**src/rtl/bpsk_framer_if.sv**
```systemverilog
// Payload byte stream feeding the BPSK framer (valid/ready handshake).
interface bpsk_framer_if;
  logic [7:0] in_data;
  logic       in_valid;
  logic       in_ready;

  modport master (output in_data, output in_valid, input in_ready);
  modport slave  (input in_data, input in_valid, output in_ready);
endinterface

```
**src/rtl/bpsk_framer.sv**
```systemverilog
// Frame builder and serialiser for the BPSK mapper: preamble, sync word,
// length byte and payload sent MSB-first, each bit held SYMBOL_DIV clocks.
module bpsk_framer #(
  parameter int unsigned SYMBOL_DIV   = 4,
  parameter int unsigned PREAMBLE_LEN = 8,
  parameter logic [15:0] SYNC_WORD    = 16'hD391
) (
  input  logic         clk_sig,
  input  logic         rst,
  input  logic         tx_start,
  input  logic [7:0]   tx_len,
  bpsk_framer_if.slave in_if,
  output logic         base_sig,
  output logic         sym_stb,
  output logic         busy,
  output logic         done,
  output logic         underrun
);
  typedef enum logic [2:0] {S_IDLE, S_PRE, S_SYNC, S_LEN, S_DATA} state_t;

  localparam logic [7:0] DIV_LAST = 8'(SYMBOL_DIV - 1);
  localparam logic [5:0] PRE_LAST = 6'(PREAMBLE_LEN - 1);

  state_t      state_q;
  logic [7:0]  cnt_q;
  logic [5:0]  idx_q;
  logic [15:0] sr_q;
  logic [7:0]  len_q;
  logic [7:0]  buf_q;
  logic        buf_full_q;
  logic [8:0]  fetched_q;
  logic [8:0]  sent_q;
  logic        base_q;
  logic        stb_q;
  logic        busy_q;
  logic        done_q;
  logic        underrun_q;

  logic xfer;
  logic bit_end;
  logic field_last;
  logic frame_end;

  assign in_if.in_ready = ~buf_full_q & busy_q & (fetched_q < {1'b0, len_q});
  assign xfer           = in_if.in_valid & in_if.in_ready;
  assign bit_end        = (state_q != S_IDLE) && (cnt_q == DIV_LAST);

  always_comb begin
    field_last = 1'b0;
    frame_end  = 1'b0;
    case (state_q)
      S_PRE:  field_last = (idx_q == PRE_LAST);
      S_SYNC: field_last = (idx_q == 6'd15);
      S_LEN: begin
        field_last = (idx_q == 6'd7);
        frame_end  = (idx_q == 6'd7) && (len_q == 8'd0);
      end
      S_DATA: begin
        field_last = (idx_q == 6'd7);
        frame_end  = (idx_q == 6'd7) && (sent_q == {1'b0, len_q});
      end
      default: ;
    endcase
  end

  always_ff @(posedge clk_sig) begin
    if (rst) begin
      state_q    <= S_IDLE;
      cnt_q      <= '0;
      idx_q      <= '0;
      sr_q       <= '0;
      len_q      <= '0;
      buf_q      <= '0;
      buf_full_q <= 1'b0;
      fetched_q  <= '0;
      sent_q     <= '0;
      base_q     <= 1'b0;
      stb_q      <= 1'b0;
      busy_q     <= 1'b0;
      done_q     <= 1'b0;
      underrun_q <= 1'b0;
    end else begin
      done_q <= 1'b0;
      if (xfer) begin
        buf_q      <= in_if.in_data;
        buf_full_q <= 1'b1;
        fetched_q  <= fetched_q + 9'd1;
      end
      case (state_q)
        S_IDLE: begin
          base_q <= 1'b0;
          stb_q  <= 1'b0;
          busy_q <= 1'b0;
          if (tx_start) begin
            state_q    <= S_PRE;
            len_q      <= tx_len;
            cnt_q      <= '0;
            idx_q      <= '0;
            fetched_q  <= '0;
            sent_q     <= '0;
            buf_full_q <= 1'b0;
            underrun_q <= 1'b0;
            base_q     <= 1'b1;
            stb_q      <= 1'b1;
            busy_q     <= 1'b1;
          end
        end
        default: begin
          if (!bit_end) begin
            cnt_q <= cnt_q + 8'd1;
            stb_q <= 1'b0;
          end else begin
            cnt_q <= '0;
            stb_q <= 1'b1;
            idx_q <= field_last ? '0 : idx_q + 6'd1;
            if (!field_last) begin
              if (state_q == S_PRE) begin
                base_q <= ~base_q;
              end else begin
                base_q <= sr_q[14];
                sr_q   <= sr_q << 1;
              end
            end else if (state_q == S_PRE) begin
              state_q <= S_SYNC;
              sr_q    <= SYNC_WORD;
              base_q  <= SYNC_WORD[15];
            end else if (state_q == S_SYNC) begin
              state_q <= S_LEN;
              sr_q    <= {len_q, 8'h00};
              base_q  <= len_q[7];
            end else if (frame_end) begin
              state_q    <= S_IDLE;
              stb_q      <= 1'b0;
              busy_q     <= 1'b0;
              done_q     <= 1'b1;
              base_q     <= 1'b0;
              buf_full_q <= 1'b0;
            end else begin
              // Byte boundary: buffer drains into the shifter; a byte landing now is kept for the next slot.
              state_q    <= S_DATA;
              sent_q     <= sent_q + 9'd1;
              buf_full_q <= xfer;
              if (buf_full_q) begin
                sr_q   <= {buf_q, 8'h00};
                base_q <= buf_q[7];
              end else begin
                sr_q       <= '0;
                base_q     <= 1'b0;
                underrun_q <= 1'b1;
              end
            end
          end
        end
      endcase
    end
  end

  assign base_sig = base_q;
  assign sym_stb  = stb_q;
  assign busy     = busy_q;
  assign done     = done_q;
  assign underrun = underrun_q;
endmodule

```
**src/flat_wrapper.sv**
```systemverilog
// flat-port wrapper written by rule: the top's interface ports become plain ports
module bpsk_framer_flat 
#(
  parameter int unsigned SYMBOL_DIV   = 4,
  parameter int unsigned PREAMBLE_LEN = 8,
  parameter logic [15:0] SYNC_WORD    = 16'hD391
)
  (clk_sig, rst, tx_start, tx_len, base_sig, sym_stb, busy, done, underrun, in_if_in_data, in_if_in_valid, in_if_in_ready);
  bpsk_framer_if in_if_i ();
  input  logic clk_sig;
  input  logic rst;
  input  logic tx_start;
  input  logic [7:0] tx_len;
  output logic base_sig;
  output logic sym_stb;
  output logic busy;
  output logic done;
  output logic underrun;
  input wire logic [$bits(in_if_i.in_data)-1:0] in_if_in_data;
  input wire logic [$bits(in_if_i.in_valid)-1:0] in_if_in_valid;
  output wire logic [$bits(in_if_i.in_ready)-1:0] in_if_in_ready;
  assign in_if_i.in_data = in_if_in_data;
  assign in_if_i.in_valid = in_if_in_valid;
  assign in_if_in_ready = in_if_i.in_ready;
  bpsk_framer #(.SYMBOL_DIV(SYMBOL_DIV), .PREAMBLE_LEN(PREAMBLE_LEN), .SYNC_WORD(SYNC_WORD)) u_core (.clk_sig(clk_sig), .rst(rst), .tx_start(tx_start), .tx_len(tx_len), .in_if(in_if_i), .base_sig(base_sig), .sym_stb(sym_stb), .busy(busy), .done(done), .underrun(underrun));
endmodule
```
**config.mk**
```make
export PLATFORM = ihp-sg13g2
export DESIGN_NAME = bpsk_framer_flat
export DESIGN_NICKNAME = d
export VERILOG_FILES = /design/src/rtl/bpsk_framer_if.sv /design/src/rtl/bpsk_framer.sv /design/src/flat_wrapper.sv
export SDC_FILE = /design/constraint.sdc
export NUM_CORES = 1
export LEC_CHECK = 0
export ABC_AREA = 1
export BUFFER_PORTS_ARGS = -buffer_cell sg13g2_buf_2
export CORE_MARGIN = 20
export CORE_UTILIZATION = 65
export DETAILED_ROUTE_END_ITERATION = 10
export PLACE_DENSITY = 0.88
export SLEW_MARGIN = 20
export SYNTH_ARGS = -nofsm -noshare
export SYNTH_HDL_FRONTEND = slang
export SYNTH_SLANG_ARGS = --single-unit
```
**constraint.sdc**
```tcl
create_clock -name clk_sig -period 2.39 [get_ports clk_sig]
set_input_delay 0.478 -clock clk_sig [delete_from_list [all_inputs] [get_ports clk_sig]]
set_output_delay 0.478 -clock clk_sig [all_outputs]
set_load 0.01 [all_outputs]
```
# == Word level (Yosys, flattened, before mapping) ==
# Index checks and enable logic that the tools add are counted.
# classes
mux,70
n_addsub,4
reduce_logical,18
eq_ne,15
order_cmp,1
bitwise_logic,8
# op_table
operator,count
two-way mux 15 bit,6
two-way mux 9 bit,10
two-way mux 1 bit,38
two-way mux 6 bit,4
two-way mux 8 bit,3
two-way mux 3 bit,7
adder 9 x 1 -> 9 bit (second input constant),2
inequality test 2 bit (second input constant),5
equality test 9 x 8 -> 1 bit,1
less-than comparator 9 x 8 -> 1 bit,1
adder 8 x 1 -> 8 bit (second input constant),1
equality test 8 x 2 -> 1 bit (second input constant),1
logical NOT 8 bit,1
AND reduction 7 bit,1
adder 6 x 1 -> 6 bit (second input constant),1
equality test 3 x 2 -> 1 bit (second input constant),2
equality test 6 x 3 -> 1 bit (second input constant),1
equality test 6 x 4 -> 1 bit (second input constant),1
AND reduction 6 bit,1
nonzero test 2 bit,3
OR reduction 6 bit,1
inverter 1 bit,5
AND reduction 5 bit,1
inequality test 4 bit (second input constant),1
other kinds (12),18
# totals
wordCells,130
output_inout_bits,6
regBits,72
input_bits,20

# == Depth between registers and ports, before layout ==
# Gate-level depths: netlist (run 1).
# logic_depth
depth_word,10
mapped_depth,16

# == Worst setup path before layout (run 1) ==
# OpenSTA, ideal clock, no wires.
# synth_path
path_kind,reg-to-reg
start,register u_core.state_q[2]
end,register u_core.sent_q[2]
t_required_ns,2.269
setup_ns,0.121
t_arrival_ns,1.268
n_path_buf,2
setup_slack_ns,1.001
path_stages_with_launch,15
path_cell_list,dfrbpq_1 -> nor2_2 -> inv_2 -> nor2_2 -> inv_4 -> nand2_1 -> and3_1 -> buf_8 -> nand4_1 -> nand2_2 -> nand2_2 -> buf_4 -> nor3_2 -> nor2_1 -> nor2_1
# synth_via
elab_chain_len,5
elab_cells_between_ends,18
cone_classes,eq/ne: 8; mux: 3; reduce/logical: 7
# synth_lines
element,line,source
from (decl),bpsk_framer.sv:24,state_t state_q;
from (signal assigned),bpsk_framer.sv:68,state_q <= S_IDLE;
from (signal assigned),bpsk_framer.sv:95,state_q <= S_PRE;
from (signal assigned),bpsk_framer.sv:124,state_q <= S_SYNC;
equality test 3 x 2 -> 1 bit (tied with other cells),bpsk_framer.sv:51,case (state_q)
OR reduction 3 bit (no source line),n/a,
one-hot mux 1 bit (2 select lines),bpsk_framer.sv:51,
nonzero test 2 bit (no source line),n/a,
AND reduction 6 bit (no source line),n/a,
to (signal assigned),bpsk_framer.sv:141,sent_q <= sent_q + 9'd1;
to (decl),bpsk_framer.sv:32,logic [8:0] sent_q;
# Several ways; a longest one is shown, not always the timed one.
# A chain may end at the register's enable or synchronous reset.

# == Worst setup path in the final report (run 1) ==
# layout_path
start,register u_core.len_q[5]
end,register u_core.sr_q[3]
# layout_via
elab_chain_len,5
elab_cells_between_ends,7
cone_classes,eq/ne: 2; mux: 1; reduce/logical: 4
# layout_lines
element,line,source
from (decl),bpsk_framer.sv:28,logic [7:0] len_q;
from (signal assigned),bpsk_framer.sv:96,len_q <= tx_len;
equality test 9 x 8 -> 1 bit or logical NOT 8 bit (tied branches),"bpsk_framer.sv:60, bpsk_framer.sv:56",
logical AND 1 bit (on tied branches),"bpsk_framer.sv:60, bpsk_framer.sv:56",
one-hot mux 1 bit (2 select lines) *,bpsk_framer.sv:51,
inequality test 4 bit (no source line) *,n/a,
AND reduction 4 bit (no source line) *,n/a,
to (signal assigned),bpsk_framer.sv:121,sr_q <= sr_q << 1;
to (signal assigned),bpsk_framer.sv:129,"sr_q <= {len_q, 8'h00};"
to (signal assigned),bpsk_framer.sv:144,"sr_q <= {buf_q, 8'h00};"
to (decl),bpsk_framer.sv:27,logic [15:0] sr_q;
# Mark *: on every way between the ends. The rest lies on a longest branch, timed or not.

==> results.yml, run 1 <==
timing:
  maxSlewHeadroom_pct: 88.5
  rsz0062_at_grt: "no"
  fin_crit_ns: 1.79
  drv_fanout: 1
  setup_viol: 0
  hold_viol: 0
  setup_slack_ns: 0.598
  finalSetupTns_ns: 0
  finalClockSkew_ns: 0.00656
  slew_violations: 0
  max_freq_ghz: 0.558
  tightest_slew_ns: 0.287
  fin_crit_sh_pct: 75.0
detailed_routing:
  drt-total-wl_mm: 12.6
  num_vias: 3456
  drc_errors: 0
  drtIter0Drc: 265
  vias_per_cell: 5.70
  antenna_left: 0
  wl_per_cell_um: 20.8
  drt_first_pass_iters: 4
setup_path:
  crit_start: "u_core.len_q[5]"
  arrival_ns: 1.98
  worstSetupPathType: "flop to flop"
  crit_path_max_fanout: 8
  start_kind: "flop"
  crit_path_end_kind: "flop"
  timing.rr.start: "u_core.len_q[5]"
  worstPathRequired_ns: 2.58
run_status:
  violations: "max-fanout violations"
  status: "finished with violations"
clock_network:
  numCtsBuffers: 17
  clk_pin_slew_ns: 0.03
  cts_tree: "done"
  post-cts-setup-buffers: 0
  clockRootBuffer: "buf_4"
  cts.path.max_buffers: 2
  clk_latency_ns: 0.33
  cts_hold_buf: 0
  cts_max_level: 4
  post_cts_resized: 0
  clock_sinks: 72
power_and_ir_drop:
  static-leakage-power_nw: 167
  vdd_drop_max_mv: 3.15
  power_density_nw_per_um2: 365
die:
  dieHeight_um: 143
  io_pins: 26
  core_area_um2: 10000
  n_tap_cell: 0
  die_w_um: 143
  fp.dieArea_um2: 20400
  start_util_pct: 68.2
  rows: 26
min_path:
  hold_class: "flop to flop"
  min_from: "u_core.fetched_q[8]"
placed_design:
  routabilityCongestion: 0.467
  dpl.hpwl_mm: 10.0
  place_ws_ns: 0.642
  placed_cells: 581
  port_buffers: 25
final_layout:
  layout-drive-gt1-share_pct: 10.4
  diodes: 0
  fillers: 418
  fin_cells: 606
  multi_input_area_um2: 2780
  register_area_um2: 3530
  area_delta_synth_final_pct: 17.4
  nets: 620
yosys:
  ys_seq_area_share_pct: 51.5
  synth_top_area_share_pct: 51.5
  synthesis.area_um2: 6850
  synth_top_cell_by_area: "dfrbpq_1"
  ys_types: 28
  synth_cells: 479
  syn_avg_cell_area_um2: 14.3
  synth_seq_cells: 72
  ys_warn_count: 1
  synth.area.top_cells: "dfrbpq_1, nor2_1, a21oi_1, inv_1, nand2_1"
global_routing:
  grt_max_degree: 17
  antenna_found_initial: 0
  first_global_vias: 3321
  grt_overflow: 0
  gr-usage-all-layers_pct: 8.81
  grt_pass1_wl_mm: 20.1
run:
  cap_violations: 0
cell families after synthesis:
logic type,synth area share (%)
flops,51.5
compound gates,13.1
xor+xnor,0.212
other cells,0.106
buf+inv,7.86
simple gates,27.2
metal layers:
layer	up-vias	global-route usage, %	wire (um)
Metal5	-	0	72
Metal4	8	0.209	834
Metal3	125	12.9	5120
Metal2	1518	23.5	6580
Metal1	1805	-	-
Yosys cell counts (all sizes together):
library cell	count
inv	72
nor2b	11
nand2	52
and3	2
a221oi	3
xor2	1
buf	14
a21oi	42
nor3	35
o21ai	38
tiehi	1
dfrbpq	72
nand2b	1
and2	2
nor4	6
a22oi	12
nand3	14
nand4	6
nor2	95
critical path, cell delays in order (launching register included):
cell and delay [ns]:
dfrbpq_1 0.22, inv_1 0.12, nand2_1 0.06, nand4_1 0.11, nor3_1 0.10, nand4_1 0.11
nand2_1 0.08, nand3_1 0.20, nand2_1 0.12, nor2b_1 0.11, nand2_2 0.06, buf_1 0.16
nor2_1 0.07, nor3_1 0.12
worst paths after layout:
check | end | cells after the start | slack (ns)
setup / recovery | u_core.sr_q[3] | 13 | 0.60
hold / removal | u_core.fetched_q[8] | 2 | 0.28
setup reg to reg | u_core.sr_q[3] | 13 | 0.60
hold reg to reg | u_core.fetched_q[8] | 2 | 0.28
power by group:
part	switching, mW	internal, mW
Sequential	0.0448	1.73
Clock	0.316	0.513
Combinational	0.227	0.105
layout by cell type, fill, tap and decap left out, types with 11 or more instances in the layout:
cell      netlist  layout
nor2b_1        11      11
buf_2           1      26
inv_1          67      75
nand3_1        14      14
tiehi           1      72
o21ai_1        38      38
nor2_1         86      86
a21oi_1        42      42
a22oi_1        12      12
nor3_1         34      34
nand2_1        49      49
buf_8           1      16
buf_1          10      19
dfrbpq_1       72      72
final cells by class:
cell class,instances,area share [%]
inverter,72,5.03
tie,72,6.50
timing repair buffer,45,4.65
clock buffer,17,4.87
sequential,72,43.8
clock inverter,8,0.541
multi-input combinational,320,34.6
per-stage QoR:
| stage | cell area [um2] | utilization [%] | total power [mW] | hold WS [ns] |
|---|---|---|---|---|
| finish | 8050 | 80.1 | 2.94 | 0.282 |
| global route | 8050 | 80.1 | 3.04 | 0.301 |
| CTS | 8050 | 80.1 | 2.94 | 0.283 |
| detailed placement | 7610 | 75.7 | 2.11 | 0.272 |
| global placement | 7610 | 75.7 | 2.10 | 0.275 |
| floorplan | 7370 | - | 2.00 | 0.255 |
flip-flops by register name, indices dropped and copies added (netlist names), 3 cells and up:
register and flops:
u_core.buf_q 8, u_core.cnt_q 8, u_core.fetched_q 9, u_core.idx_q 6, u_core.len_q 8, u_core.sent_q 9
u_core.sr_q 15, u_core.state_q 3
Power figures use the tool's default switching activity.
==> inputs of run 2 (changes only) <==
--- a/config.mk
+++ b/config.mk
@@ -8,9 +8,9 @@
 export ABC_AREA = 1
 export BUFFER_PORTS_ARGS = -buffer_cell sg13g2_buf_2
 export CORE_MARGIN = 20
-export CORE_UTILIZATION = 65
+export CORE_UTILIZATION = 60
 export DETAILED_ROUTE_END_ITERATION = 10
-export PLACE_DENSITY = 0.88
+export PLACE_DENSITY = 0.82
 export SLEW_MARGIN = 20
 export SYNTH_ARGS = -nofsm -noshare
 export SYNTH_HDL_FRONTEND = slang
==> constraint.sdc (replaced) <==
create_clock -name clk_sig -period 1.8 [get_ports clk_sig]
set_input_delay 0.36 -clock clk_sig [delete_from_list [all_inputs] [get_ports clk_sig]]
set_output_delay 0.36 -clock clk_sig [all_outputs]
set_load 0.01 [all_outputs]
==> results.yml, run 2 (synthesis results as in run 1) <==
die:
  io_pins: 26
  die_w_um: 147
  dieHeight_um: 147
  n_tap_cell: 0
  start_util_pct: 63.0
  core_area_um2: 10900
  fp.dieArea_um2: 21600
  rows: 27
min_path:
  hold_class: "primary input to flop"
detailed_routing:
  antenna_left: 0
  drt-total-wl_mm: 12.4
  wl_per_cell_um: 20.1
  drc_errors: 0
  vias_per_cell: 5.55
  num_vias: 3416
  drt_first_pass_iters: 5
  drtIter0Drc: 282
timing:
  finalClockSkew_ns: 0.00627
  finalSetupTns_ns: 0
  max_freq_ghz: 0.607
  drv_fanout: 1
  maxSlewHeadroom_pct: 88.5
  fin_crit_sh_pct: 91.6
  setup_viol: 0
  fin_crit_ns: 1.65
  tightest_slew_ns: 0.288
  hold_viol: 0
  slew_violations: 0
setup_path:
  crit_path_end_kind: "flop"
  worstPathRequired_ns: 2.00
  worstSetupPathType: "flop to flop"
  crit_path_max_fanout: 7
  start_kind: "flop"
  arrival_ns: 1.85
global_routing:
  gr-usage-all-layers_pct: 8.14
  grt_overflow: 0
  antenna_found_initial: 0
  grt_max_degree: 17
  grt_pass1_wl_mm: 20.1
  first_global_vias: 3388
final_layout:
  final_cell_mix: "nor2_1, inv_1, dfrbpq_1, tiehi, nand2_1"
  largestRegisters: "u_core.sr_q x15, u_core.fetched_q x9, u_core.sent_q x9"
  register_area_um2: 3530
  fillers: 507
  layout-drive-gt1-share_pct: 10.7
  nets: 629
  final_common_cell: "nor2_1"
  largest-register: "u_core.sr_q"
  area_delta_synth_final_pct: 18.5
  largest_reg_flops: 15
  diodes: 0
  multi_input_area_um2: 2790
  fin_cells: 615
power_and_ir_drop:
  finalPower_mw: 3.92
  vdd_drop_max_mv: 6.51
  power_density_nw_per_um2: 482
  static-leakage-power_nw: 208
placed_design:
  routabilityCongestion: 0.489
  port_buffers: 25
  placed_cells: 586
  dpl.hpwl_mm: 9.78
run_status:
  status: "finished with violations"
  violations: "max-fanout violations"
clock_network:
  cts_max_level: 4
  clockRootBuffer: "buf_4"
  clk_latency_ns: 0.33
  numCtsBuffers: 17
  clk_pin_slew_ns: 0.03
  cts_tree: "done"
  cts.path.max_buffers: 2
  clock_sinks: 72
run:
  cap_violations: 0
## run 2: cell type report
class / instances / share of cell area (%)
Inverter: 72 / 4.98
Sequential cell: 72 / 43.4
Timing Repair Buffer: 54 / 5.49
Clock inverter: 8 / 0.536
Multi-Input combinational cell: 320 / 34.3
Tie cell: 72 / 6.43
Clock buffer: 17 / 4.82
## run 2: layer usage
| metal | up-vias | GRT usage (%) | wire [um] |
|---|---|---|---|
| Metal5 | - | 0 | 0 |
| Metal1 | 1816 | - | - |
| Metal2 | 1496 | 20.8 | 6440 |
| Metal4 | 0 | 0.0859 | 628 |
| Metal3 | 104 | 12.6 | 5290 |
## run 2: critical path, stage by stage, from the launching register on
cell      delay, ns
dfrbpq_1       0.19
nor2_1         0.08
nand3_1        0.14
nor4_2         0.24
nand2_2        0.10
inv_1          0.08
nand4_1        0.10
buf_2          0.12
nand2_2        0.05
nand2_2        0.12
nor2_2         0.15
a22oi_1        0.09
nor2_1         0.08
## run 2: worst paths after layout
path,start,endpoint,slack (ns),depth (start not counted)
max,u_core.cnt_q[5],u_core.sent_q[5],0.15,12
min,tx_len[4],u_core.len_q[4],0.24,3
max reg2reg,u_core.cnt_q[5],u_core.sent_q[5],0.15,12
min reg2reg,u_core.fetched_q[8],u_core.fetched_q[8],0.28,2
## run 2: per-stage QoR
stage / hold slack (ns) / util (%) / cell area, um2 / worst slack, ns
3_3_place_gp: 0.265 / 70.3 / 7650 / 0.143
4_1_cts: 0.223 / 74.3 / 8080 / 0.0858
6_report: 0.241 / 74.7 / 8120 / 0.152
3_5_place_dp: 0.273 / 70.3 / 7650 / 0.0998
2_1_floorplan: 0.255 / - / 7370 / 0.411
5_1_grt: 0.222 / 74.7 / 8120 / -0.0109
## run 2: power breakdown
group          switching [mW]  total [mW]  internal (mW)
Combinational           0.305       0.455          0.150
Sequential             0.0591        2.35           2.30
Clock                   0.428        1.11          0.681
## run 2: repair_timing
item,4_1_cts,5_1_grt
hold buffers,0,0
setup buffers,0,4
gates resized for setup,0,3
setup endpoints to repair,0,7
==> inputs of run 3 (changes only) <==
--- a/config.mk
+++ b/config.mk
@@ -7,6 +7,7 @@
 export LEC_CHECK = 0
 export ABC_AREA = 1
 export BUFFER_PORTS_ARGS = -buffer_cell sg13g2_buf_2
+export CORE_ASPECT_RATIO = 0.5
 export CORE_MARGIN = 20
 export CORE_UTILIZATION = 60
 export DETAILED_ROUTE_END_ITERATION = 10
==> results.yml, run 3 (synthesis results as in run 1) <==
run_status:
  status: "finished with violations"
  violations: "max-fanout violations"
die:
  io_pins: 26
  n_tap_cell: 0
  fp.dieArea_um2: 22100
  rows: 19
  die_w_um: 191
  start_util_pct: 63.3
  core_area_um2: 10800
  dieHeight_um: 116
timing:
  setup_viol: 0
  hold_viol: 0
  max_freq_ghz: 0.595
  finalClockSkew_ns: 0.00783
  timing.hold.ws_ns: 0.269
  fin_crit_ns: 1.68
  tightest_slew_ns: 0.277
  drv_fanout: 1
  maxSlewHeadroom_pct: 89.0
  fin_crit_sh_pct: 93.4
  slew_violations: 0
run:
  cap_violations: 0
min_path:
  hold_class: "primary input to flop"
  hold-path-endpoint: "u_core.base_sig"
  min_from: "rst"
  min_path_cells: 2
final_layout:
  largest-register: "u_core.sr_q"
  area_delta_synth_final_pct: 23.9
  final_core_util_pct: 78.4
  final_cell_mix: "nor2_1, inv_1, dfrbpq_1, tiehi, nand2_1"
  layout-drive-gt1-share_pct: 10.9
  fillers: 439
  diodes: 0
  nets: 631
  largest_reg_flops: 15
  final_common_cell: "nor2_1"
  largestRegisters: "u_core.sr_q x15, u_core.fetched_q x9, u_core.sent_q x9"
clock_network:
  cts.path.max_buffers: 2
  clk_latency_ns: 0.29
  cts_hold_buf: 0
  clock_sinks: 72
  cts_max_level: 4
  clockRootBuffer: "buf_8"
  cts_tree: "done"
  clk_pin_slew_ns: 0.03
  numCtsBuffers: 17
power_and_ir_drop:
  static-leakage-power_nw: 199
  power_density_nw_per_um2: 553
  finalPower_mw: 4.70
  vdd_drop_max_mv: 9.80
global_routing:
  antenna_found_initial: 0
  grt_overflow: 0
  first_global_vias: 3385
  grt_pass1_wl_mm: 20.1
  grt_max_degree: 17
  gr-usage-all-layers_pct: 7.77
placed_design:
  port_buffers: 25
  dpl.hpwl_mm: 9.52
  routabilityCongestion: 0.494
detailed_routing:
  drt_first_pass_iters: 4
  num_vias: 3429
  antenna_left: 0
  drt-total-wl_mm: 12.5
  drc_errors: 0
  vias_per_cell: 5.56
  wl_per_cell_um: 20.2
  drtIter0Drc: 235
setup_path:
  crit_path_max_fanout: 8
  arrival_ns: 1.85
  timing.rr.start: "u_core.state_q[1]"
  crit_path_end_kind: "flop"
  worstSetupPathType: "flop to flop"
  start_kind: "flop"
  worstPathRequired_ns: 1.97
  reg2regPathDepth: 13
  r2r_end: "u_core.sent_q[2]"
  r2r_setup_slack_ns: 0.12
[run 3: critical path, cell delays in order, from the launching register on]
cell	delay, ns
dfrbpq_1	0.21
inv_1	0.09
nor2_2	0.16
inv_4	0.06
nand2_1	0.04
and3_1	0.22
nand4_1	0.14
buf_2	0.12
nand2_2	0.05
nand2_2	0.11
buf_2	0.15
nor3_2	0.10
nor2_1	0.05
nor2_1	0.05
[run 3: final cells by class]
type                            count  area (um2)  area share (%)
Sequential cell                    72        3530            41.5
Multi-Input combinational cell    320        2790            32.8
Clock buffer                       17         749            8.82
Tie cell                           72         523            6.15
Timing Repair Buffer               56         459            5.41
Inverter                           72         405            4.76
Clock inverter                      8        43.5           0.513
[run 3: routing by layer]
| layer | vias to the layer above | routed length [um] | global-route usage [%] |
|---|---|---|---|
| Metal1 | 1824 | - | - |
| Metal5 | - | 21 | 0 |
| Metal2 | 1508 | 6160 | 18.3 |
| Metal4 | 2 | 526 | 0 |
| Metal3 | 95 | 5760 | 13.3 |
[run 3: power by group]
part	internal (mW)	switching [mW]	total, mW
Clock	1.34	0.536	1.88
Combinational	0.152	0.313	0.466
Sequential	2.30	0.0552	2.35
[run 3: worst max path at each step]
stage / startpoint / end / slack, ns / cells after the start
2_1_floorplan: u_core.state_q[2] / u_core.sent_q[2] / 0.41 / 14
3_3_place_gp: u_core.state_q[2] / u_core.len_q[4] / 0.17 / 11
3_5_place_dp: u_core.state_q[1] / u_core.sent_q[2] / 0.15 / 12
4_1_cts: u_core.state_q[2] / u_core.len_q[4] / 0.12 / 11
5_1_grt: u_core.state_q[1] / u_core.sent_q[2] / -0.006 / 13
6_report: u_core.state_q[1] / u_core.sent_q[2] / 0.12 / 13
[run 3: per-stage QoR]
stage	TNS [ns]	instance area, um2	setup WS, ns	cells
2_1_floorplan	0	7370	0.411	550
3_3_place_gp	0	7640	0.169	585
3_5_place_dp	0	7640	0.153	585
4_1_cts	0	8430	0.124	610
5_1_grt	-0.00625	8490	-0.00625	617
6_report	0	8490	0.119	617
[run 3: repair_timing]
action / in CTS / in global routing
setup endpoints to repair: 0 / 9
setup buffers: 0 / 7
gates resized for setup: 0 / 1
